--- config.mk ---
export PLATFORM = ihp-sg13g2
export DESIGN_NAME = u_pcoin_flat
export DESIGN_NICKNAME = d
export VERILOG_FILES = /design/src/rtl/u_pcoin_if.sv /design/src/rtl/u_pcoin.sv /design/src/flat_wrapper.sv
export SDC_FILE = /design/constraint.sdc
export NUM_CORES = 2
export LEC_CHECK = 0
export BUFFER_PORTS_ARGS = -buffer_cell sg13g2_buf_2
export CORE_MARGIN = 24
export CORE_UTILIZATION = 64
export DETAILED_ROUTE_END_ITERATION = 12
export PLACE_DENSITY = 0.83
export SLEW_MARGIN = 5
export SYNTH_ARGS = -nofsm -noshare
export SYNTH_HDL_FRONTEND = slang
export SYNTH_SLANG_ARGS = --single-unit
--- constraint.sdc ---
create_clock -name clk -period 7.2 [get_ports clk]
set_input_delay 0.36 -clock clk [delete_from_list [all_inputs] [get_ports clk]]
set_output_delay 0.36 -clock clk [all_outputs]
set_load 0.05 [all_outputs]
--- src/rtl/u_pcoin_if.sv ---
// ---------------------------------------------------------------------------
// u_pcoin_if
// Serial host link of the u_pcoin SHA-256 core.
//   sck          host serial clock (asynchronous to clk)
//   sdi          serial message data in, MSB first
//   sdo          serial digest data out, MSB first
//   block_load   high while a fresh (IV-initialised) block is being loaded
//   message_load high while message bits are shifted in; fall starts hashing
//   done         digest valid and ready to shift out
// The host drives through the master modport, the core uses the slave one.
// ---------------------------------------------------------------------------
interface u_pcoin_if;
    logic sck;
    logic sdi;
    logic sdo;
    logic block_load;
    logic message_load;
    logic done;

    modport master (
        output sck,
        output sdi,
        output block_load,
        output message_load,
        input  sdo,
        input  done
    );

    modport slave (
        input  sck,
        input  sdi,
        input  block_load,
        input  message_load,
        output sdo,
        output done
    );
endinterface

--- src/rtl/u_pcoin.sv ---
// ---------------------------------------------------------------------------
// u_pcoin
// Single-block SHA-256 engine with an SPI-style host link. The host shifts a
// pre-padded 512-bit block in, the core runs 64 rounds (one per clk), raises
// done, and the host shifts the 256-bit digest out on sck falling edges.
//   clk    system clock, all state on its rising edge
//   reset  synchronous, active-high
//   bus    u_pcoin_if.slave: sck, sdi, block_load, message_load in;
//          sdo, done out
// ---------------------------------------------------------------------------
module u_pcoin (
    input  logic         clk,
    input  logic         reset,
    u_pcoin_if.slave     bus
);

    typedef enum logic [1:0] {
        ST_LOAD  = 2'd0,
        ST_HASH  = 2'd1,
        ST_FINAL = 2'd2,
        ST_DONE  = 2'd3
    } state_t;

    localparam logic [31:0] K_TAB [64] = '{
        32'h428a2f98, 32'h71374491, 32'hb5c0fbcf, 32'he9b5dba5,
        32'h3956c25b, 32'h59f111f1, 32'h923f82a4, 32'hab1c5ed5,
        32'hd807aa98, 32'h12835b01, 32'h243185be, 32'h550c7dc3,
        32'h72be5d74, 32'h80deb1fe, 32'h9bdc06a7, 32'hc19bf174,
        32'he49b69c1, 32'hefbe4786, 32'h0fc19dc6, 32'h240ca1cc,
        32'h2de92c6f, 32'h4a7484aa, 32'h5cb0a9dc, 32'h76f988da,
        32'h983e5152, 32'ha831c66d, 32'hb00327c8, 32'hbf597fc7,
        32'hc6e00bf3, 32'hd5a79147, 32'h06ca6351, 32'h14292967,
        32'h27b70a85, 32'h2e1b2138, 32'h4d2c6dfc, 32'h53380d13,
        32'h650a7354, 32'h766a0abb, 32'h81c2c92e, 32'h92722c85,
        32'ha2bfe8a1, 32'ha81a664b, 32'hc24b8b70, 32'hc76c51a3,
        32'hd192e819, 32'hd6990624, 32'hf40e3585, 32'h106aa070,
        32'h19a4c116, 32'h1e376c08, 32'h2748774c, 32'h34b0bcb5,
        32'h391c0cb3, 32'h4ed8aa4a, 32'h5b9cca4f, 32'h682e6ff3,
        32'h748f82ee, 32'h78a5636f, 32'h84c87814, 32'h8cc70208,
        32'h90befffa, 32'ha4506ceb, 32'hbef9a3f7, 32'hc67178f2
    };

    localparam logic [31:0] IV [8] = '{
        32'h6a09e667, 32'hbb67ae85, 32'h3c6ef372, 32'ha54ff53a,
        32'h510e527f, 32'h9b05688c, 32'h1f83d9ab, 32'h5be0cd19
    };

    function automatic logic [31:0] rotr(input logic [31:0] x, input int unsigned n);
        return (x >> n) | (x << (32 - n));
    endfunction

    function automatic logic [31:0] big_sig0(input logic [31:0] x);
        return rotr(x, 2) ^ rotr(x, 13) ^ rotr(x, 22);
    endfunction

    function automatic logic [31:0] big_sig1(input logic [31:0] x);
        return rotr(x, 6) ^ rotr(x, 11) ^ rotr(x, 25);
    endfunction

    function automatic logic [31:0] small_sig0(input logic [31:0] x);
        return rotr(x, 7) ^ rotr(x, 18) ^ (x >> 3);
    endfunction

    function automatic logic [31:0] small_sig1(input logic [31:0] x);
        return rotr(x, 17) ^ rotr(x, 19) ^ (x >> 10);
    endfunction

    // Synchronisers; the third stage of sck and message_load is the
    // "previous" value used for edge detection.
    logic [2:0] r_sck_sync;
    logic [2:0] r_ml_sync;
    logic [1:0] r_sdi_sync;
    logic [1:0] r_bl_sync;

    logic w_sck_rise, w_sck_fall, w_ml_rise, w_ml_fall;
    logic w_ml, w_sdi, w_bl;

    always_ff @(posedge clk) begin
        if (reset) begin
            r_sck_sync <= '0;
            r_ml_sync  <= '0;
            r_sdi_sync <= '0;
            r_bl_sync  <= '0;
        end else begin
            r_sck_sync <= {r_sck_sync[1:0], bus.sck};
            r_ml_sync  <= {r_ml_sync[1:0], bus.message_load};
            r_sdi_sync <= {r_sdi_sync[0], bus.sdi};
            r_bl_sync  <= {r_bl_sync[0], bus.block_load};
        end
    end

    assign w_sck_rise = r_sck_sync[1] & ~r_sck_sync[2];
    assign w_sck_fall = ~r_sck_sync[1] & r_sck_sync[2];
    assign w_ml_rise  = r_ml_sync[1] & ~r_ml_sync[2];
    assign w_ml_fall  = ~r_ml_sync[1] & r_ml_sync[2];
    assign w_ml       = r_ml_sync[1];
    assign w_sdi      = r_sdi_sync[1];
    assign w_bl       = r_bl_sync[1];

    // ---------------------------------------------------------------- FSM
    state_t r_state, w_state_nxt;
    logic [5:0] r_round;

    always_ff @(posedge clk) begin
        // NOTE: every clocked register uses <= so all flops sample the
        // pre-edge values regardless of statement order.
        if (reset) r_state <= ST_LOAD;
        else       r_state <= w_state_nxt;
    end

    always_comb begin
        // NOTE: default first, so no path leaves w_state_nxt unassigned and
        // no latch is inferred.
        w_state_nxt = r_state;
        unique case (r_state)
            ST_LOAD:  if (w_ml_fall) w_state_nxt = ST_HASH;
            ST_HASH:  if (r_round == 6'd63) w_state_nxt = ST_FINAL;
            ST_FINAL: w_state_nxt = ST_DONE;
            ST_DONE:  w_state_nxt = ST_DONE;
            default:  w_state_nxt = ST_LOAD;
        endcase
        // A new message_load rise aborts whatever is going on.
        if (w_ml_rise) w_state_nxt = ST_LOAD;
    end

    // ------------------------------------------------------------ datapath
    logic [511:0] r_msg;
    logic [31:0]  r_h [8];     // chaining value H0..H7
    logic [31:0]  r_v [8];     // working variables a..h (index 0 = a)
    logic [31:0]  r_w [16];    // r_w[j] holds W[t+j] during round t
    logic [255:0] r_out;
    logic         r_done;

    logic [31:0]  w_t1, w_t2, w_w_new;
    logic [255:0] w_digest;

    always_comb begin
        w_t1 = r_v[7] + big_sig1(r_v[4])
             + ((r_v[4] & r_v[5]) ^ (~r_v[4] & r_v[6]))
             + K_TAB[r_round] + r_w[0];
        w_t2 = big_sig0(r_v[0])
             + ((r_v[0] & r_v[1]) ^ (r_v[0] & r_v[2]) ^ (r_v[1] & r_v[2]));
        // Next schedule word W[t+16] from the sliding window.
        w_w_new = small_sig1(r_w[14]) + r_w[9] + small_sig0(r_w[1]) + r_w[0];
        w_digest = '0;
        for (int i = 0; i < 8; i++) begin
            w_digest[255 - 32*i -: 32] = r_h[i] + r_v[i];
        end
    end

    // Control-visible state with reset values.
    always_ff @(posedge clk) begin
        if (reset) begin
            r_msg   <= '0;
            r_out   <= '0;
            r_done  <= 1'b0;
            r_round <= '0;
            for (int i = 0; i < 8; i++) r_h[i] <= IV[i];
        end else begin
            unique case (r_state)
                ST_LOAD: begin
                    if (w_ml && w_sck_rise) r_msg <= {r_msg[510:0], w_sdi};
                    if (w_ml_fall) begin
                        r_round <= '0;
                        if (w_bl) for (int i = 0; i < 8; i++) r_h[i] <= IV[i];
                    end
                end
                ST_HASH:  r_round <= r_round + 6'd1;
                ST_FINAL: begin
                    for (int i = 0; i < 8; i++) r_h[i] <= w_digest[255 - 32*i -: 32];
                    r_out  <= w_digest;
                    r_done <= 1'b1;
                end
                ST_DONE:  if (w_sck_fall) r_out <= {r_out[254:0], 1'b0};
                default:  ;
            endcase
            // Placed last so an abort wins over a simultaneous FINAL.
            if (w_ml_rise) r_done <= 1'b0;
        end
    end

    // Round pipeline state. It is always fully loaded from H and msg before
    // use, so it carries no reset.
    always_ff @(posedge clk) begin
        // NOTE: the working variables and schedule window are deliberately
        // not reset: they are overwritten at hash start and never observed
        // before that, so a reset would only add fan-out.
        if (r_state == ST_LOAD && w_ml_fall) begin
            for (int i = 0; i < 8; i++)  r_v[i] <= w_bl ? IV[i] : r_h[i];
            for (int i = 0; i < 16; i++) r_w[i] <= r_msg[511 - 32*i -: 32];
        end else if (r_state == ST_HASH) begin
            r_v[0] <= w_t1 + w_t2;
            r_v[1] <= r_v[0];
            r_v[2] <= r_v[1];
            r_v[3] <= r_v[2];
            r_v[4] <= r_v[3] + w_t1;
            r_v[5] <= r_v[4];
            r_v[6] <= r_v[5];
            r_v[7] <= r_v[6];
            for (int i = 0; i < 15; i++) r_w[i] <= r_w[i+1];
            r_w[15] <= w_w_new;
        end
    end

    // First digest bit appears together with done; zero otherwise.
    assign bus.sdo  = r_done & r_out[255];
    assign bus.done = r_done;

endmodule

--- src/flat_wrapper.sv ---
// flat-port wrapper written by rule: the top's interface ports become plain ports
module u_pcoin_flat 
  (clk, reset, bus_sck, bus_sdi, bus_block_load, bus_message_load, bus_sdo, bus_done);
  u_pcoin_if bus_i ();
  input  logic clk;
  input  logic reset;
  input wire logic [$bits(bus_i.sck)-1:0] bus_sck;
  input wire logic [$bits(bus_i.sdi)-1:0] bus_sdi;
  input wire logic [$bits(bus_i.block_load)-1:0] bus_block_load;
  input wire logic [$bits(bus_i.message_load)-1:0] bus_message_load;
  output wire logic [$bits(bus_i.sdo)-1:0] bus_sdo;
  output wire logic [$bits(bus_i.done)-1:0] bus_done;
  assign bus_i.sck = bus_sck;
  assign bus_i.sdi = bus_sdi;
  assign bus_i.block_load = bus_block_load;
  assign bus_i.message_load = bus_message_load;
  assign bus_sdo = bus_i.sdo;
  assign bus_done = bus_i.done;
  u_pcoin u_core (.clk(clk), .reset(reset), .bus(bus_i));
endmodule
==> impl_metrics.ini <==
[timing]
relSlewSlack_pct = 75.5
setup_viol = 0
drv_fanout = 1
clock.fmax_mhz = 143
tightestPinTransition_ns = 0.614
final_max_slew_viol_count = 0
fin_crit_sh_pct = 97.3
min_period_ns = 7.01
skew_ns = 0.0309
hold_ws_ns = 0.268
hold_viol = 0
rsz0062_at_grt = yes

[yosys]
syn_area_um2 = 209000
yosysMostFrequentCell = nand2_1
netlist.area_leader.share_pct = 42.5
synthCells = 14900
synth.largest_area_cell = dfrbpq_1
yosysWarnings = 1
ys_ff_latch = 1811
ys.flop_type = dfrbpq_1
yosys-top-cells-area = dfrbpq_1 (43%), nand2_1 (8.2%), xnor2_1 (7.2%)
yosysSeqAreaShare_pct = 42.5
synth_commonest_cells = nand2_1 (2361), dfrbpq_1 (1811), o21ai_1 (1633), buf_1 (1622), a21oi_1 (1525)
synth_area_per_cell_um2 = 14.0
yosysUniqueCellTypes = 39

[critical_path]
critPathCaptureType = flip-flop
cpLargestDelayFamily = compound AO/OA/AOI/OAI gates
critPathMaxStageDelay_ns = 0.27
critical_path_buf_inv_count = 5
required_ns = 7.54
worst-path-max-fanout = 8
worst_ep_arrival_time_ns = 7.34
path_class = reg -> reg
crit_top_cell = o21ai_1
slowest_stage = or4_1
start_kind = flip-flop

[final_layout]
diodes = 0
postLayoutCellArea_um2 = 231000
drive_gt1_share_pct = 2.56
final_nets = 16500
area_delta_synth_final_pct = 10.9

[clock_network]
clk_path_buf_depth = 4
clk_pin_slew_ns = 0.03
cts_buffers = 308
cts_tree = built
worstSkewPairLatency_ns = 0.47
cts-root-buf = buf_16
cts_sinks = 1811
htreeDepth = 6

[global_route]
grt.total_usage_pct = 15.1
antenna_found_initial = 2
grt_pass1_wl_mm = 702
grt_max_degree = 17
overflow = 0
grt_pass1_vias = 99600

[detailed_routing]
avgViaCountPerCell = 6.32
drt-initial-drc-count = 8014
num_vias = 104000
wl_per_cell_um = 28.2
wirelength_mm = 465
drt_pass1_iterations = 8
drc = 0
drtAntennaViolNets = 0

[floorplan]
core_area_um2 = 324000
die_h_um = 619
start_util_pct = 64.5
fp-row-count = 150
dieArea_um2 = 383000
taps = 0
die_x_um = 619
io_pins = 8

[placement]
gp_congestion = 0.622
dpl_cell_area_um2 = 216000
port_buffers = 7
place_hpwl_mm = 359

[job]
max_cap_violations = 0

[outcome]
status = complete, but fails checks
violations = fanout limit

[min_path]
hold_path_class = reg -> reg
[cells by family (layout without fill, tap and decap cells)]
| logic type | count (synthesis) | count (layout) | share of synthesized area (%) |
|---|---|---|---|
| xor+xnor | 1310 | 1310 | 9.11 |
| simple gates | 5276 | 5276 | 20.3 |
| compound gates | 3963 | 3963 | 18.4 |
| other cells | 1 | 1811 | 0.00348 |
| mux | 73 | 73 | 0.635 |
| flops | 1811 | 1811 | 42.5 |
| buf+inv | 2494 | 2264 | 8.99 |
[timing repair]
item,CTS,global route
setup endpoints to repair,1,13
hold endpoints to repair,5,1
pin swaps,3,23
hold buffers,4,1
setup buffers,4,50
resized for setup,0,11
[placed cells by master (no fill, tap or decap), types with 410 or more instances in the layout]
cell type | Yosys | routed
nand2_1 | 2361 | 2358
dfrbpq_1 | 1811 | 1811
tiehi | 1 | 1811
o21ai_1 | 1633 | 1633
a21oi_1 | 1525 | 1524
buf_1 | 1622 | 1294
nor2_1 | 1222 | 1221
xnor2_1 | 1036 | 1036
inv_1 | 603 | 604
nor3_1 | 467 | 467
a22oi_1 | 420 | 420
and2_1 | 411 | 410
[flip-flops by register name, indices dropped and copies added, names as in the netlist]
name               flops
u_core.r_round         6
u_core.r_state         2
u_core.r_bl_sync       2
u_core.r_msg         512
u_core.r_v           256
u_core.r_w           512
u_core.r_out         256
u_core.r_sck_sync      3
u_core.r_sdi_sync      2
u_core.bus.done        1
u_core.r_h           256
u_core.r_ml_sync       3
[metal layers]
| metal | global-route usage [%] | wire (um) |
|---|---|---|
| Metal5 | 0.243 | 4030 |
| Metal4 | 1.19 | 36600 |
| Metal3 | 25.2 | 210000 |
| Metal2 | 34.9 | 214000 |
[area by class of cell]
type	instances	area, um^2
Fill cell	14900	92200
Clock inverter	2	16.3
Inverter	605	3300
Timing Repair Buffer	1320	9670
Tie cell	1811	13100
Clock buffer	337	15300
Multi-Input combinational cell	10600	101000
Sequential cell	1811	88700
[metrics by stage]
step,setup TNS [ns],std cells,setup WS [ns],utilization [%]
after floorplan,0,16700,1.59,-
after global placement,0,16100,0.224,66.6
after detailed placement,-0.0147,16100,-0.0147,66.6
after CTS,0,16500,0.0164,71.4
after global routing,-0.348,16500,-0.169,71.5
final,0,16500,0.193,71.5
[worst reg2reg max path: cells and delay by family (launching register included)]
family	cells	stage delay, ns
AND/OR/NAND/NOR	14	2.26
flip-flops	1	0.26
multiplexers	1	0.16
AO/OA/AOI/OAI	17	2.91
buffers and inverters	5	0.87
XOR/XNOR	3	0.42
[worst paths after layout]
check | startpoint | endpoint | slack, ns | depth (start not counted)
worst min register to register | u_core.r_sck_sync[0] | u_core.r_sck_sync[1] | 0.27 | 1
worst max register to register | u_core.r_round[1] | u_core.r_v[0][29] | 0.19 | 40
worst max-delay path | u_core.r_round[1] | u_core.r_v[0][29] | 0.19 | 40
worst min-delay path | u_core.r_sck_sync[0] | u_core.r_sck_sync[1] | 0.27 | 1
Power is left out: the tool's default activity adds up to more than one toggle a clock period on the data nets, which glitch-free logic cannot reach.
